==> src/rtl/bcu_pkg.sv <==
// bcu_pkg: condition codes and flag bit positions shared by the branch condition unit
package bcu_pkg;
  localparam logic [3:0] COND_AL   = 4'b0000;
  localparam logic [3:0] COND_DBNZ = 4'b0001;
  localparam logic [3:0] COND_NV   = 4'b0010;
  localparam logic [3:0] COND_LCZ  = 4'b0011;
  localparam logic [3:0] COND_Z    = 4'b1000;
  localparam logic [3:0] COND_NZ   = 4'b1001;
  localparam logic [3:0] COND_C    = 4'b1010;
  localparam logic [3:0] COND_NC   = 4'b1011;
  localparam logic [3:0] COND_V    = 4'b1100;
  localparam logic [3:0] COND_NV_F = 4'b1101;
  localparam logic [3:0] COND_S    = 4'b1110;
  localparam logic [3:0] COND_NS   = 4'b1111;
  localparam int FLG_Z = 0;
  localparam int FLG_C = 1;
  localparam int FLG_V = 2;
  localparam int FLG_S = 3;
endpackage

==> src/rtl/branch_cond_unit_if.sv <==
// branch_cond_unit_if: ALU flag, branch and loop-counter signals of the branch condition unit
interface branch_cond_unit_if #(parameter int DATA_W = 16, parameter int LC_W = 8);
  logic              alu_valid;
  logic [DATA_W-1:0] alu_result;
  logic              alu_carry;
  logic              alu_ovf;
  logic [3:0]        flag_mask;
  logic              br_valid;
  logic [3:0]        br_cond;
  logic              lc_load;
  logic [LC_W-1:0]   lc_value;
  logic              br_done;
  logic              br_taken;
  logic              br_illegal;
  logic [3:0]        flags;
  logic [LC_W-1:0]   lc;
  logic              lc_zero;
  modport master (
    output alu_valid, alu_result, alu_carry, alu_ovf, flag_mask,
           br_valid, br_cond, lc_load, lc_value,
    input  br_done, br_taken, br_illegal, flags, lc, lc_zero
  );
  modport slave (
    input  alu_valid, alu_result, alu_carry, alu_ovf, flag_mask,
           br_valid, br_cond, lc_load, lc_value,
    output br_done, br_taken, br_illegal, flags, lc, lc_zero
  );
endinterface

==> src/rtl/bcu_flag_reg.sv <==
// bcu_flag_reg: masked S/V/C/Z status register with same-cycle forwarding of written bits
module bcu_flag_reg
  import bcu_pkg::*;
(
  input  logic       clk,
  input  logic       rst_n,
  input  logic       upd_i,
  input  logic [3:0] mask_i,
  input  logic [3:0] new_i,
  output logic [3:0] flags_o,
  output logic [3:0] eff_flags_o
);
  logic [3:0] flags_q, flags_d, we;
  always_comb begin
    we          = {4{upd_i}} & mask_i;
    flags_d     = (we & new_i) | (~we & flags_q);
    eff_flags_o = flags_d;
    flags_o     = flags_q;
  end
  always_ff @(posedge clk or negedge rst_n)
    if (!rst_n) flags_q <= '0;
    else        flags_q <= flags_d;
endmodule

==> src/rtl/branch_cond_unit.sv <==
// branch_cond_unit: evaluates branch conditions on forwarded flags/loop counter and registers the decision
module branch_cond_unit
  import bcu_pkg::*;
#(
  parameter int DATA_W = 16,
  parameter int LC_W   = 8
) (
  input logic               clk,
  input logic               rst_n,
  branch_cond_unit_if.slave bus
);
  logic [3:0]      new_flags, flags, eff_flags;
  logic [LC_W-1:0] lc_q, lc_d, eff_lc, dec;
  logic            taken, illegal, is_dbnz;
  logic            done_q, taken_q, illegal_q;
  always_comb begin
    new_flags        = '0;
    new_flags[FLG_Z] = bus.alu_result == '0;
    new_flags[FLG_C] = bus.alu_carry;
    new_flags[FLG_V] = bus.alu_ovf;
    new_flags[FLG_S] = bus.alu_result[DATA_W-1];
  end
  bcu_flag_reg u_flags (
    .clk         (clk),
    .rst_n       (rst_n),
    .upd_i       (bus.alu_valid),
    .mask_i      (bus.flag_mask),
    .new_i       (new_flags),
    .flags_o     (flags),
    .eff_flags_o (eff_flags)
  );
  // Flag codes pick the flag by cond[2:1] (matches FLG_* order) and invert on cond[0]
  always_comb begin
    eff_lc  = bus.lc_load ? bus.lc_value : lc_q;
    dec     = eff_lc - 1'b1;
    is_dbnz = bus.br_valid && bus.br_cond == COND_DBNZ;
    lc_d    = is_dbnz ? dec : eff_lc;
    illegal = ~bus.br_cond[3] & bus.br_cond[2];
    taken   = bus.br_cond[3]            ? eff_flags[bus.br_cond[2:1]] ^ bus.br_cond[0] :
              bus.br_cond[2]            ? 1'b0 :
              bus.br_cond == COND_AL    ? 1'b1 :
              bus.br_cond == COND_DBNZ  ? dec != '0 :
              bus.br_cond == COND_LCZ   ? eff_lc == '0 : 1'b0;
  end
  always_ff @(posedge clk or negedge rst_n)
    if (!rst_n) begin
      lc_q      <= '0;
      done_q    <= 1'b0;
      taken_q   <= 1'b0;
      illegal_q <= 1'b0;
    end else begin
      lc_q      <= lc_d;
      done_q    <= bus.br_valid;
      taken_q   <= bus.br_valid & taken;
      illegal_q <= bus.br_valid & illegal;
    end
  always_comb begin
    bus.br_done    = done_q;
    bus.br_taken   = taken_q;
    bus.br_illegal = illegal_q;
    bus.flags      = flags;
    bus.lc         = lc_q;
    bus.lc_zero    = lc_q == '0;
  end
endmodule

==> src/flat_wrapper.sv <==
// flat-port wrapper written by rule: the top's interface ports become plain ports
module branch_cond_unit_flat import bcu_pkg::*;
#(
  parameter int DATA_W = 16,
  parameter int LC_W   = 8
)
  (clk, rst_n, bus_alu_valid, bus_alu_result, bus_alu_carry, bus_alu_ovf, bus_flag_mask, bus_br_valid, bus_br_cond, bus_lc_load, bus_lc_value, bus_br_done, bus_br_taken, bus_br_illegal, bus_flags, bus_lc, bus_lc_zero);
  branch_cond_unit_if #(.DATA_W(DATA_W), .LC_W(LC_W)) bus_i ();
  input logic clk;
  input logic rst_n;
  input wire logic [$bits(bus_i.alu_valid)-1:0] bus_alu_valid;
  input wire logic [$bits(bus_i.alu_result)-1:0] bus_alu_result;
  input wire logic [$bits(bus_i.alu_carry)-1:0] bus_alu_carry;
  input wire logic [$bits(bus_i.alu_ovf)-1:0] bus_alu_ovf;
  input wire logic [$bits(bus_i.flag_mask)-1:0] bus_flag_mask;
  input wire logic [$bits(bus_i.br_valid)-1:0] bus_br_valid;
  input wire logic [$bits(bus_i.br_cond)-1:0] bus_br_cond;
  input wire logic [$bits(bus_i.lc_load)-1:0] bus_lc_load;
  input wire logic [$bits(bus_i.lc_value)-1:0] bus_lc_value;
  output wire logic [$bits(bus_i.br_done)-1:0] bus_br_done;
  output wire logic [$bits(bus_i.br_taken)-1:0] bus_br_taken;
  output wire logic [$bits(bus_i.br_illegal)-1:0] bus_br_illegal;
  output wire logic [$bits(bus_i.flags)-1:0] bus_flags;
  output wire logic [$bits(bus_i.lc)-1:0] bus_lc;
  output wire logic [$bits(bus_i.lc_zero)-1:0] bus_lc_zero;
  assign bus_i.alu_valid = bus_alu_valid;
  assign bus_i.alu_result = bus_alu_result;
  assign bus_i.alu_carry = bus_alu_carry;
  assign bus_i.alu_ovf = bus_alu_ovf;
  assign bus_i.flag_mask = bus_flag_mask;
  assign bus_i.br_valid = bus_br_valid;
  assign bus_i.br_cond = bus_br_cond;
  assign bus_i.lc_load = bus_lc_load;
  assign bus_i.lc_value = bus_lc_value;
  assign bus_br_done = bus_i.br_done;
  assign bus_br_taken = bus_i.br_taken;
  assign bus_br_illegal = bus_i.br_illegal;
  assign bus_flags = bus_i.flags;
  assign bus_lc = bus_i.lc;
  assign bus_lc_zero = bus_i.lc_zero;
  branch_cond_unit #(.DATA_W(DATA_W), .LC_W(LC_W)) u_core (.clk(clk), .rst_n(rst_n), .bus(bus_i));
endmodule
==> config.mk <==
export PLATFORM = asap7
export DESIGN_NAME = branch_cond_unit_flat
export DESIGN_NICKNAME = d
export VERILOG_FILES = /design/src/rtl/bcu_pkg.sv /design/src/rtl/branch_cond_unit_if.sv /design/src/rtl/bcu_flag_reg.sv /design/src/rtl/branch_cond_unit.sv /design/src/flat_wrapper.sv
export SDC_FILE = /design/constraint.sdc
export NUM_CORES = 1
export LEC_CHECK = 0
export BUFFER_PORTS_ARGS = -buffer_cell BUFx4_ASAP7_75t_R
export CAP_MARGIN = 10
export CORE_MARGIN = 1.2
export CORE_UTILIZATION = 40
export CORNER = BC
export CTS_BUF_LIST = BUFx8_ASAP7_75t_R
export DETAILED_ROUTE_END_ITERATION = 12
export PLACE_DENSITY = 0.74
export SLEW_MARGIN = 20
export SYNTH_ARGS = -nofsm -noshare
export SYNTH_HDL_FRONTEND = slang
export SYNTH_SLANG_ARGS = --single-unit
==> constraint.sdc <==
# times in ps, capacitances in fF
create_clock -name clk -period 190 [get_ports clk]
set_input_delay 28.5 -clock clk [delete_from_list [all_inputs] [get_ports clk]]
set_output_delay 28.5 -clock clk [all_outputs]
set_load 2 [all_outputs]
**Word-level counts from Yosys, hierarchy flattened**

Index checks and enable logic that the tools add are counted.

- Flip-flop bits (word level): 15
- Bits of input ports: 39
- Output and inout bits: 16
- Word-level logic and storage cells: 34

- Add/sub/neg operators: 1
- $lt $le $gt $ge: 1
- Equality and inequality tests: 2
- Mux-type cells: 9
- Bitwise logic cells: 10
- Reductions and logical operators: 6

Operators with widths:

| cell | number |
|---|---|
| 16-bit zero test | 1 |
| 8-bit zero test | 2 |
| 8-bit two-way mux | 2 |
| 4-bit bitwise AND | 3 |
| 8-bit nonzero test | 1 |
| 8-bit by 1-bit subtractor with 8-bit output, second input constant | 1 |
| 1-bit two-way mux | 6 |
| 4-bit by 1-bit == test with 1-bit output, second input constant | 1 |
| 4-bit by 2-bit == test with 1-bit output, second input constant | 1 |
| 4-bit zero test | 1 |
| 4-bit inverter | 1 |
| 4-bit OR | 1 |
| 1-bit bitwise AND | 3 |
| 2-bit by 3-bit less-than comparator with 1-bit output, second input constant | 1 |
| 1-bit binary-select mux with 2-bit select | 1 |
| 1-bit logical AND | 1 |
| 1-bit inverter | 1 |
| 1-bit bitwise XOR | 1 |

**Logic depth before layout (Yosys ltp)**

Gate-level depths: netlist (run 1).

- Depth after elaboration: 9
- Gate-level depth with buffers: 7
- Mapped depth without buffers: 6

**Cells and area by module**

A second synthesis (run 1) with hierarchy kept.

- Cell total of the unflattened synthesis: 120
- Area total of the unflattened synthesis: 15.805 µm²

By module, submodules not included:

| module | times used | cells each | area an instance (µm²) | seq. area each (µm²) |
|---|---|---|---|---|
| branch_cond_unit | 1 | 98 | 12.787 | 4.170 |
| bcu_flag_reg | 1 | 22 | 3.018 | 1.516 |

**Worst setup path after synthesis (run 1)**

OpenSTA, ideal clock, no wires.

- Kind: register to register
- Start point: register u_core.lc_q[1], in the netlist u_core.bus.lc[1]
- End point: register u_core.taken_q, in the netlist u_core.bus.br_taken
- Arrival: 164.5 ps
- Setup slack: 10.6 ps
- Cell stages (with the launch flop): 7
- Buffers on the path: 0
- Period minus slack after synthesis: 179.4 ps
- Cell sequence: DFFASRHQNx1 INVx1 OR3x1 AND2x2 OR5x1 AOI21x1 AO32x1

- Cells in the longest elaborated chain, start to end: 8
- Elaborated cells on any way between the ends: 10
- Those cells by class: add/sub: 1; mux: 6; bitwise: 1; reduce/logical: 2

Ends and longest elaborated chain:

| item | RTL line | RTL |
|---|---|---|
| from (decl) | branch_cond_unit.sv:13 | `logic [LC_W-1:0] lc_q, lc_d, eff_lc, dec;` |
| from (signal assigned) | branch_cond_unit.sv:52 | `lc_q <= lc_d;` |
| 8-bit two-way mux * | branch_cond_unit.sv:34 | `eff_lc = bus.lc_load ? bus.lc_value : lc_q;` |
| 8-bit by 1-bit subtractor with 8-bit output / 8-bit zero test (equally long branches) | branch_cond_unit.sv:35, branch_cond_unit.sv:43 |  |
| 8-bit nonzero test / 1-bit two-way mux (equally long branches) | branch_cond_unit.sv:42, branch_cond_unit.sv:43 |  |
| 1-bit two-way mux * | branch_cond_unit.sv:42 | `bus.br_cond == COND_DBNZ ? dec != '0 :` |
| 1-bit two-way mux * | branch_cond_unit.sv:41 | `bus.br_cond == COND_AL ? 1'b1 :` |
| 1-bit two-way mux * | branch_cond_unit.sv:40 | `bus.br_cond[2] ? 1'b0 :` |
| 1-bit two-way mux * | branch_cond_unit.sv:39 | `taken = bus.br_cond[3] ? eff_flags[bus.br_cond[2:1]] ^ bus.br_cond[0] :` |
| 1-bit bitwise AND * | branch_cond_unit.sv:54 | `taken_q <= bus.br_valid & taken;` |
| to (signal assigned) | branch_cond_unit.sv:54 |  |
| to (decl) | branch_cond_unit.sv:15 | `logic done_q, taken_q, illegal_q;` |

Mark *: on every way between the ends. The rest lies on a longest branch, timed or not.

**Final worst setup path (run 1)**

- Start point: register u_core.lc_q[3], in the netlist u_core.bus.lc[3]
- End point: output bus_lc_zero

- Cells in the longest elaborated chain, start to end: 1

Ends and longest elaborated chain:

| item | RTL line | RTL |
|---|---|---|
| 8-bit zero test | branch_cond_unit.sv:63 | `bus.lc_zero = lc_q == '0;` |
| to (decl) | flat_wrapper.sv:25 | `output wire logic [$bits(bus_i.lc_zero)-1:0] bus_lc_zero;` |

No other way between the ends.

==> flow_metrics.tcl, run 1 <==
set metrics [dict create \
    avgViaCountPerCell 5.72 \
    status "complete, no violations" \
    cts_tree "done" \
    io_buffers 54 \
    drc 0 \
    critPathLaunch "u_core.bus.lc[3]" \
    cp-end-kind "output pin" \
    postSynthAreaPerCell_um2 0.127 \
    fin_area_um2 24.9 \
    rows 22 \
    layout_commonest_cell "BUFx4" \
    peakVddDrop_uv 5060 \
    antenna_left 0 \
    die_area_um2 76.4 \
    fin_skew_ps 0.920 \
    holdWs_ps 2.09 \
    area_delta_synth_final_pct 54.8 \
    clk_latency_ps 33 \
    cp.arrival_ps 157 \
    fin_nets 249 \
    hpwl_um 338 \
    die_w_um 8.74 \
    m2_length_um 128 \
    wl_per_cell_um 1.52 \
    synth_area_um2 16.1 \
    wl_um 384 \
    dieHeight_um 8.74 \
    cts_max_level 1 \
    cp-start-kind "register" \
    final_cell_mix "BUFx4 (54), INVx1 (24), DFFASRHQNx1 (15), TIEHIx1 (15), BUFx3 (12)" \
    whs_path_depth 1 \
    p_leak_nw 14.8 \
    hold_viol_final 0 \
    start_util_pct 43.2 \
    tns_ps 0 \
    dpl-instance-area_um2 24.0 \
    syn_inst 127 \
    place_ws_ps 0.172 \
    criticalPathCategory "reg2out" \
    reg2regPathDepth 6 \
    ios 55 \
    hold_end "u_core.bus.br_done" \
    wl_m4_um 28 \
    diodes 0 \
    fin_crit_sh_pct 97.7 \
    utilization_pct 66.9 \
    route.m3.wl_um 181 \
    grt_pass1_vias 1432 \
    fmax_ghz 5.39 \
    yosysWarnings 1 \
    grt_max_degree 16 \
    drt_pre_antenna_iters 3 \
    combPwrFrac_pct 37.0 \
    gp_congestion 0.502 \
    grt-ovfl-total 0 \
    switchingPower_w 0.000107 \
    layout_setup_ws_ps 4.45 \
    netSwitchingFraction_pct 29.1 \
    path_max_fanout 4 \
    root_buffer "BUFx8" \
    p_int_w 0.000262 \
    drt_iter0_drc 12 \
    grt_first_pass_wirelength_um 621 \
    clockBufferDepth 2 \
    r2r_setup_slack_ps 8 \
    vias 1447 \
    rsz0062_at_grt "false" \
    r2r-end "u_core.bus.br_taken" \
    cts_made_buffers 3 \
    drive_gt1_share_pct 49.3 \
    hold_start "bus_br_valid" \
    synth-seq-area-share_pct 35.4 \
    hold_class "in2reg" \
    cts.sinks 15 \
    r2r_start "u_core.bus.lc[1]" \
    fill_cells 224 \
    tightest_slew_ps 33.0 \
    clkSlewWorstSetupHoldPaths_ps 10 \
    drv_slew 0 \
    max-cap-violations 0 \
    ys_ff_latch 15 \
    relSlewSlack_pct 89.7 \
    post-route-min-period_ps 186 \
    core-area_um2 37.2 \
    cp.required_ps 162 \
    pwr-share-clk_pct 31.4 \
    setup_violations 0 \
    p_per_area_mw_per_mm2 14800 \
    cts_resized 0 \
    seq_power_share_pct 31.6 \
    synth_cell_types 30 \
    grt_usage_pct 6.27 \
]
## critical path, cell delays in order, from the launching register on
cell	delay, ps
DFFASRHQNx1	50
NAND2x1	13
NOR2x1	9
AND5x1	30
BUFx4	20
## per-layer routing
metal	global-route usage [%]	part of all wire [%]	up-vias
M6	0	0	0
M4	2.02	7.3	49
M1	-	-	569
M5	4.60	12	0
M2	11.5	33	737
M7	0	0	-
M3	12.7	47	92
## cell families (layout without fill, tap and decap cells)
logic type | Yosys count | after routing | synth area share (%)
simple gates | 51 | 51 | 29.5
buf+inv | 28 | 96 | 8.79
compound gates | 23 | 23 | 17.0
flops | 15 | 15 | 35.4
xor+xnor | 9 | 9 | 9.07
other cells | 1 | 15 | 0.272
## sequential cells by signal (all words and copies together) (netlist names)
register / flops
u_core.bus.br_done: 1
u_core.bus.lc: 8
u_core.bus.br_taken: 1
u_core.bus.br_illegal: 1
u_core.u_flags.flags_o: 4
## how the worst max path moves through the flow
stage / to / slack (ps) / depth (start not counted)
finish: bus_lc_zero / 4 / 4
global route: bus_lc_zero / 0.3 / 4
CTS: bus_lc_zero / 1 / 4
detailed placement: u_core.bus.lc[4] / 0.2 / 8
global placement: u_core.bus.lc[4] / 3 / 8
floorplan: u_core.bus.br_taken / 11 / 6
## timing repair
action,in CTS,in global routing
setup endpoints to repair,0,1
hold buffers,1,0
setup buffers,0,3
hold endpoints to repair,15,0
## synth_stat cells
cell type | number | area, µm²
AND2x2 | 6 | 0.525
AND3x1 | 7 | 0.612
AND4x1 | 1 | 0.102
AND5x1 | 2 | 0.233
AO21x1 | 2 | 0.175
AO32x1 | 1 | 0.117
AOI21x1 | 5 | 0.583
AOI22x1 | 1 | 0.146
BUFx2 | 1 | 0.0729
BUFx3 | 1 | 0.0875
BUFx6f | 1 | 0.146
DFFASRHQNx1 | 15 | 5.69
INVx1 | 24 | 1.05
INVx2 | 1 | 0.0583
NAND2x1 | 11 | 0.962
NOR2x1 | 6 | 0.525
OA211x2 | 1 | 0.117
OA21x2 | 5 | 0.510
OA31x2 | 1 | 0.219
OA33x2 | 2 | 0.292
OAI21x1 | 5 | 0.583
OR2x2 | 4 | 0.350
OR2x4 | 1 | 0.117
OR3x1 | 6 | 0.525
OR4x1 | 2 | 0.204
OR4x2 | 3 | 0.350
OR5x1 | 2 | 0.233
TIEHIx1 | 1 | 0.0437
XNOR2x1 | 1 | 0.175
XNOR2x2 | 8 | 1.28
## cell type report
cell class	count	area, µm²	share of cell area, %
Sequential cell	15	5.69	22.8
Clock inverter	1	0.0583	0.234
Tap cell	44	1.28	5.16
Tie cell	15	0.656	2.64
Clock buffer	3	0.525	2.11
Timing Repair Buffer	67	6.63	26.7
Inverter	25	1.11	4.45
Multi-Input combinational cell	83	8.94	35.9
## per-stage QoR
stage          cells  total power (W)
5_1_grt          253         0.000381
4_1_cts          250         0.000368
6_report         253         0.000369
3_3_place_gp     245         0.000251
2_1_floorplan    141         0.000190
3_5_place_dp     245         0.000252
## power groups by stage
stage	Clock [W]	Sequential [W]	Combinational, W
final	0.000116	0.000117	0.000137
after global routing	0.000121	0.000117	0.000143
after CTS	0.000117	0.000117	0.000134
after detailed placement	0	0.000119	0.000133
after global placement	0	0.000118	0.000132
after floorplan	0	0.000118	0.0000719
(Power assumes the default switching activity.)
==> run 2, diff against run 1 <==
--- a/config.mk
+++ b/config.mk
@@ -5,6 +5,7 @@
 export SDC_FILE = /design/constraint.sdc
 export NUM_CORES = 1
 export LEC_CHECK = 0
+export ABC_AREA = 1
 export BUFFER_PORTS_ARGS = -buffer_cell BUFx4_ASAP7_75t_R
 export CAP_MARGIN = 10
 export CORE_MARGIN = 1.2
==> run 2 against run 1 <==
Effect of this change: core utilization shrank 5.1 points; flip-flop and latch count is the same; final area shrank 0.88%; sequential power shrank 4%; die area grew 3.5%; clock power shrank 3%; global-route usage shrank 0.60 points; via count shrank 13%; power shrank 3.5%; critical path type unchanged.
==> flow_metrics.tcl, run 2 <==
set metrics [dict create \
    fmax_ghz 5.55 \
    hold_buffers 1 \
    largest_reg_flops 8 \
    antenna_left 0 \
    synthTopCellsByCount "INVx1 (26), NAND2x1 (18), NOR2x1 (17)" \
    root_buffer "BUFx8" \
    io_buffers 54 \
    dieHeight_um 8.89 \
    drc 0 \
    combPwrFrac_pct 37.0 \
    rows 23 \
    grt_usage_pct 5.67 \
    power_w 0.000356 \
    dp_cells 249 \
    grt_pass1_vias 1383 \
    grt_first_pass_wirelength_um 582 \
    start_util_pct 42.2 \
    fill_cells 235 \
    tightest_slew_ps 33.4 \
    cts_max_level 1 \
    whs_path_depth 1 \
    clockBufferDepth 2 \
    layout_commonest_cell "BUFx4" \
    cp.required_ps 162 \
    hold_class "in2reg" \
    cp-start-kind "register" \
    cts.sinks 15 \
    path_cells "AND4x1 -> AND5x1 -> BUFx4" \
    rsz0062_at_grt "false" \
    area_delta_synth_final_pct 46.4 \
    grt-ovfl-total 0 \
    p_int_w 0.000247 \
    clk_latency_ps 33 \
    core-area_um2 39.9 \
    tns_ps 0 \
    reg2regPathDepth 6 \
    netSwitchingFraction_pct 30.6 \
    r2r_setup_slack_ps 17 \
    cp_num_cells 3 \
    yosys.area.top_type "DFFASRHQNx1" \
    synth_top_area_share_pct 33.7 \
    postSynthAreaPerCell_um2 0.125 \
    switchingPower_w 0.000109 \
    path_delay_family "simple AND/OR/NAND/NOR gates" \
    grt_max_degree 17 \
    drt_iter0_drc 4 \
    hold_end "u_core.bus.br_done" \
    p_per_area_mw_per_mm2 14400 \
    cts_tree "done" \
    yosysMostFrequentCell "INVx1" \
    cts_setup_buffers 0 \
    ys_top_cells_by_area "DFFASRHQNx1 (34%), NAND2x1 (9.3%), NOR2x1 (8.8%)" \
    peakVddDrop_uv 4530 \
    die_area_um2 79.0 \
    post-route-min-period_ps 180 \
    vias 1265 \
    synth_cell_types 27 \
    die_w_um 8.89 \
    drt_pre_antenna_iters 3 \
    fin_nets 248 \
    wl_um 325 \
    max-cap-violations 0 \
    synth_area_um2 16.9 \
    pwr-share-clk_pct 31.4 \
    wl_per_cell_um 1.28 \
    cts_resized 0 \
    avgViaCountPerCell 4.98 \
    drive_gt1_share_pct 41.3 \
    holdWs_ps 1.55 \
    ios 55 \
    crit_buf_inv 1 \
    crit_path_max_incr_delay_ps 47 \
    cp-end-kind "output pin" \
    diodes 0 \
    hpwl_um 303 \
    r2r-end "u_core.bus.lc[6]" \
    path_max_fanout 3 \
    relSlewSlack_pct 89.6 \
    yosysWarnings 1 \
    clkSlewWorstSetupHoldPaths_ps 10 \
    cts_made_buffers 3 \
    drv_slew 0 \
    final_cell_mix "BUFx4 (54), INVx1 (27), NAND2x1 (18), NOR2x1 (17)" \
    hold_viol_final 0 \
    instances_no_fill 254 \
    criticalPathCategory "reg2out" \
    ys_ff_latch 15 \
    status "complete, no violations" \
    r2r_start "u_core.bus.lc[2]" \
    cp.arrival_ps 152 \
    async_flop_share_pct 100 \
    setup_violations 0 \
    fin_crit_sh_pct 94.9 \
    gp_congestion 0.501 \
    synth-seq-area-share_pct 33.7 \
    worst_path_max_delay_cell "DFFASRHQNx1" \
    syn_inst 135 \
    seq_power_share_pct 31.5 \
    p_leak_nw 13.5 \
    fin_skew_ps 0.830 \
    ys_dominant_reg_cell "DFFASRHQNx1" \
    hold_start "bus_br_valid" \
]
## run 2: cell count changes in the layout (fill, tap and decap cells not counted), sizes merged, moves of 6 or more
cell	previous run	this run
BUF	70	61
NAND2	11	19
NOR2	6	19
OAI21	5	11
OR3	6	0
XNOR2	9	2
## run 2: cell families (layout without fill, tap and decap cells)
logic type | count (synthesis) | count (layout) | synth area share, %
XOR/XNOR | 5 | 5 | 4.84
flip-flops | 15 | 15 | 33.7
AO/OA/AOI/OAI | 27 | 27 | 17.7
buffers and inverters | 31 | 90 | 10.7
AND/OR/NAND/NOR | 56 | 56 | 32.7
other | 1 | 15 | 0.260
## run 2: power by group through the flow
stage	sequential [W]	combinational [W]	clock (W)
floorplan	0.000113	0.0000772	0
global placement	0.000114	0.000131	0
detailed placement	0.000114	0.000133	0
CTS	0.000112	0.000133	0.000113
global route	0.000113	0.000139	0.000117
finish	0.000112	0.000132	0.000112
## run 2: final cells by class
cell class | count | area, µm² | area share (%)
Clock buffer | 3 | 0.525 | 2.13
Clock inverter | 1 | 0.0437 | 0.177
Inverter | 28 | 1.25 | 5.08
Multi-Input combinational cell | 88 | 9.32 | 37.8
Sequential cell | 15 | 5.69 | 23.0
Tap cell | 46 | 1.34 | 5.44
Tie cell | 15 | 0.656 | 2.66
Timing Repair Buffer | 58 | 5.85 | 23.7
## run 2: routing by layer
metal  wire length (µm)  global-route usage (%)
M7                    0                       0
M6                    0                       0
M5                   20                    2.90
M4                   43                    3.26
M3                  154                    11.6
M2                  107                    10.1
## run 2: how the worst max path moves through the flow
stage	startpoint	endpoint	slack, ps
6_report	u_core.bus.lc[3]	bus_lc_zero	10
5_1_grt	u_core.bus.lc[3]	bus_lc_zero	7
4_1_cts	u_core.bus.lc[3]	bus_lc_zero	9
3_5_place_dp	bus_lc_load	u_core.bus.lc[6]	7
3_3_place_gp	bus_lc_load	u_core.bus.lc[6]	10
2_1_floorplan	u_core.bus.lc[2]	u_core.bus.lc[6]	18
## run 2: stage by stage
step	instance area (µm²)	util (%)	setup WS (ps)
after floorplan	17.5	-	17.5
after global placement	24.0	60.2	9.82
after detailed placement	24.0	60.2	7.14
after CTS	24.7	61.8	9.33
after global routing	24.7	61.8	6.75
final	24.7	61.8	9.66
==> run 3, diff against run 2 <==
==> constraint.sdc (replaced) <==
# times in ps, capacitances in fF
create_clock -name clk -period 210 [get_ports clk]
set_input_delay 42 -clock clk [delete_from_list [all_inputs] [get_ports clk]]
set_output_delay 42 -clock clk [all_outputs]
set_load 2 [all_outputs]
==> run 3 against run 2 <==
Effect of this change: clock skew up 0.10 ps; flip-flop and latch count unchanged; hold slack improved by 9.9 ps; critical path depth stayed put; setup slack better by 7.3 ps.
==> flow_metrics.tcl, run 3 (synthesized netlist as in run 2, its figures left out) <==
set metrics [dict create \
    status "complete, no violations" \
    grt_first_pass_wirelength_um 566 \
    path_delay_family "simple AND/OR/NAND/NOR gates" \
    r2r_setup_slack_ps 37 \
    path_max_fanout 3 \
    drt_iter0_drc 26 \
    clkSlewWorstSetupHoldPaths_ps 10 \
    hold_buffers 0 \
    core-area_um2 39.9 \
    cts_tree "done" \
    r2r-end "u_core.bus.lc[6]" \
    cts_setup_buffers 0 \
    die_area_um2 79.0 \
    fill_cells 251 \
    fin_crit_sh_pct 91.9 \
    tightest_slew_ps 34.5 \
    final_cell_mix "BUFx4 (54), INVx1 (27), NAND2x1 (18), NOR2x1 (17)" \
    worst_path_max_delay_cell "DFFASRHQNx1" \
    rsz0062_at_grt "false" \
    wl_per_cell_um 1.35 \
    post-route-min-period_ps 193 \
    vias 1268 \
    clk_latency_ps 33 \
    die_w_um 8.89 \
    fin_skew_ps 0.932 \
    drt_pre_antenna_iters 2 \
    criticalPathCategory "reg2out" \
    critPathLaunch "u_core.bus.lc[3]" \
    p_leak_nw 13.3 \
    fmax_ghz 5.18 \
    root_buffer "BUFx8" \
    tns_ps 0 \
    cp-end-kind "output pin" \
    largest_reg_flops 8 \
    fin_nets 245 \
    avgViaCountPerCell 5.05 \
    grt_usage_pct 5.57 \
    grt-ovfl-total 0 \
    reg2regPathDepth 6 \
    dieHeight_um 8.89 \
    hpwl_um 313 \
    cp.required_ps 168 \
    clockBufferDepth 2 \
    crit_path_max_incr_delay_ps 47 \
    path_cells "AND4x1 -> AND5x1 -> BUFx4" \
    cts_resized 0 \
    drive_gt1_share_pct 40.5 \
    start_util_pct 42.2 \
    relSlewSlack_pct 89.2 \
    critPathCapture "bus_lc_zero" \
    hold_viol_final 0 \
    gp_congestion 0.500 \
    drv_slew 0 \
    cts_made_buffers 3 \
    cts_max_level 1 \
    layout_commonest_cell "BUFx4" \
    cts.sinks 15 \
    peakVddDrop_uv 5150 \
    cp_num_cells 3 \
    area_delta_synth_final_pct 44.9 \
    power_w 0.000321 \
    hold_class "in2async" \
    drc 0 \
    crit_buf_inv 1 \
    cp.arrival_ps 151 \
    r2r_start "u_core.bus.lc[2]" \
    grt_max_degree 17 \
    holdWs_ps 11.5 \
    max-cap-violations 0 \
    grt_pass1_vias 1347 \
    io_buffers 54 \
    diodes 0 \
    ios 55 \
    cp-start-kind "register" \
    wl_um 339 \
    setup_violations 0 \
    rows 23 \
    p_per_area_mw_per_mm2 13200 \
    antenna_left 0 \
]
run 3: worst register-to-register path, stage delays in order, from the launching register on:
cell and delay (ps):
DFFASRHQNx1 46, NOR2x1 12, AO21x1 23, NOR2x2 12, AND3x2 24, AND3x4 22
XNOR2x2 21
run 3: worst min path at each step:
stage	from	to	slack, ps	cells after the start
floorplan	rst_n	u_core.bus.br_done	25	0
global placement	u_core.u_flags.flags_o[2]	u_core.u_flags.flags_o[2]	41	1
detailed placement	u_core.u_flags.flags_o[2]	u_core.u_flags.flags_o[2]	41	1
CTS	rst_n	u_core.bus.lc[1]	12	1
global route	rst_n	u_core.bus.lc[1]	11	1
finish	rst_n	u_core.bus.lc[1]	11	1
run 3: layout make-up:
| cell class | instances | area [µm²] | share of cell area, % |
|---|---|---|---|
| Multi-Input combinational cell | 88 | 9.32 | 38.1 |
| Clock buffer | 3 | 0.525 | 2.15 |
| Clock inverter | 1 | 0.0437 | 0.179 |
| Tap cell | 46 | 1.34 | 5.49 |
| Tie cell | 15 | 0.656 | 2.69 |
| Sequential cell | 15 | 5.69 | 23.3 |
| Inverter | 28 | 1.25 | 5.13 |
| Timing Repair Buffer | 55 | 5.60 | 22.9 |
run 3: per-stage QoR:
| stage | util (%) | setup slack, ps | std cells | cell area [µm²] |
|---|---|---|---|---|
| after floorplan | - | 29.1 | 149 | 17.5 |
| after global placement | 59.8 | 14.6 | 247 | 23.9 |
| after detailed placement | 59.8 | 12.4 | 247 | 23.9 |
| after CTS | 61.2 | 16.0 | 251 | 24.4 |
| after global routing | 61.2 | 12.9 | 251 | 24.4 |
| final | 61.2 | 17.0 | 251 | 24.4 |
run 3: routing by layer:
metal | vias up | wire length [µm] | GRT usage, %
M3 | 66 | 164 | 11.7
M6 | 0 | 0 | 0
M2 | 649 | 111 | 9.65
M4 | 16 | 43 | 3.41
M7 | - | 0 | 0
M5 | 0 | 19 | 2.46
M1 | 537 | - | -
run 3: power by group:
part           total, W  internal, W  switching (W)
sequential     0.000102    0.0000934     0.00000835
combinational  0.000118    0.0000633      0.0000547
clock          0.000102    0.0000657      0.0000358
total          0.000321     0.000222      0.0000988
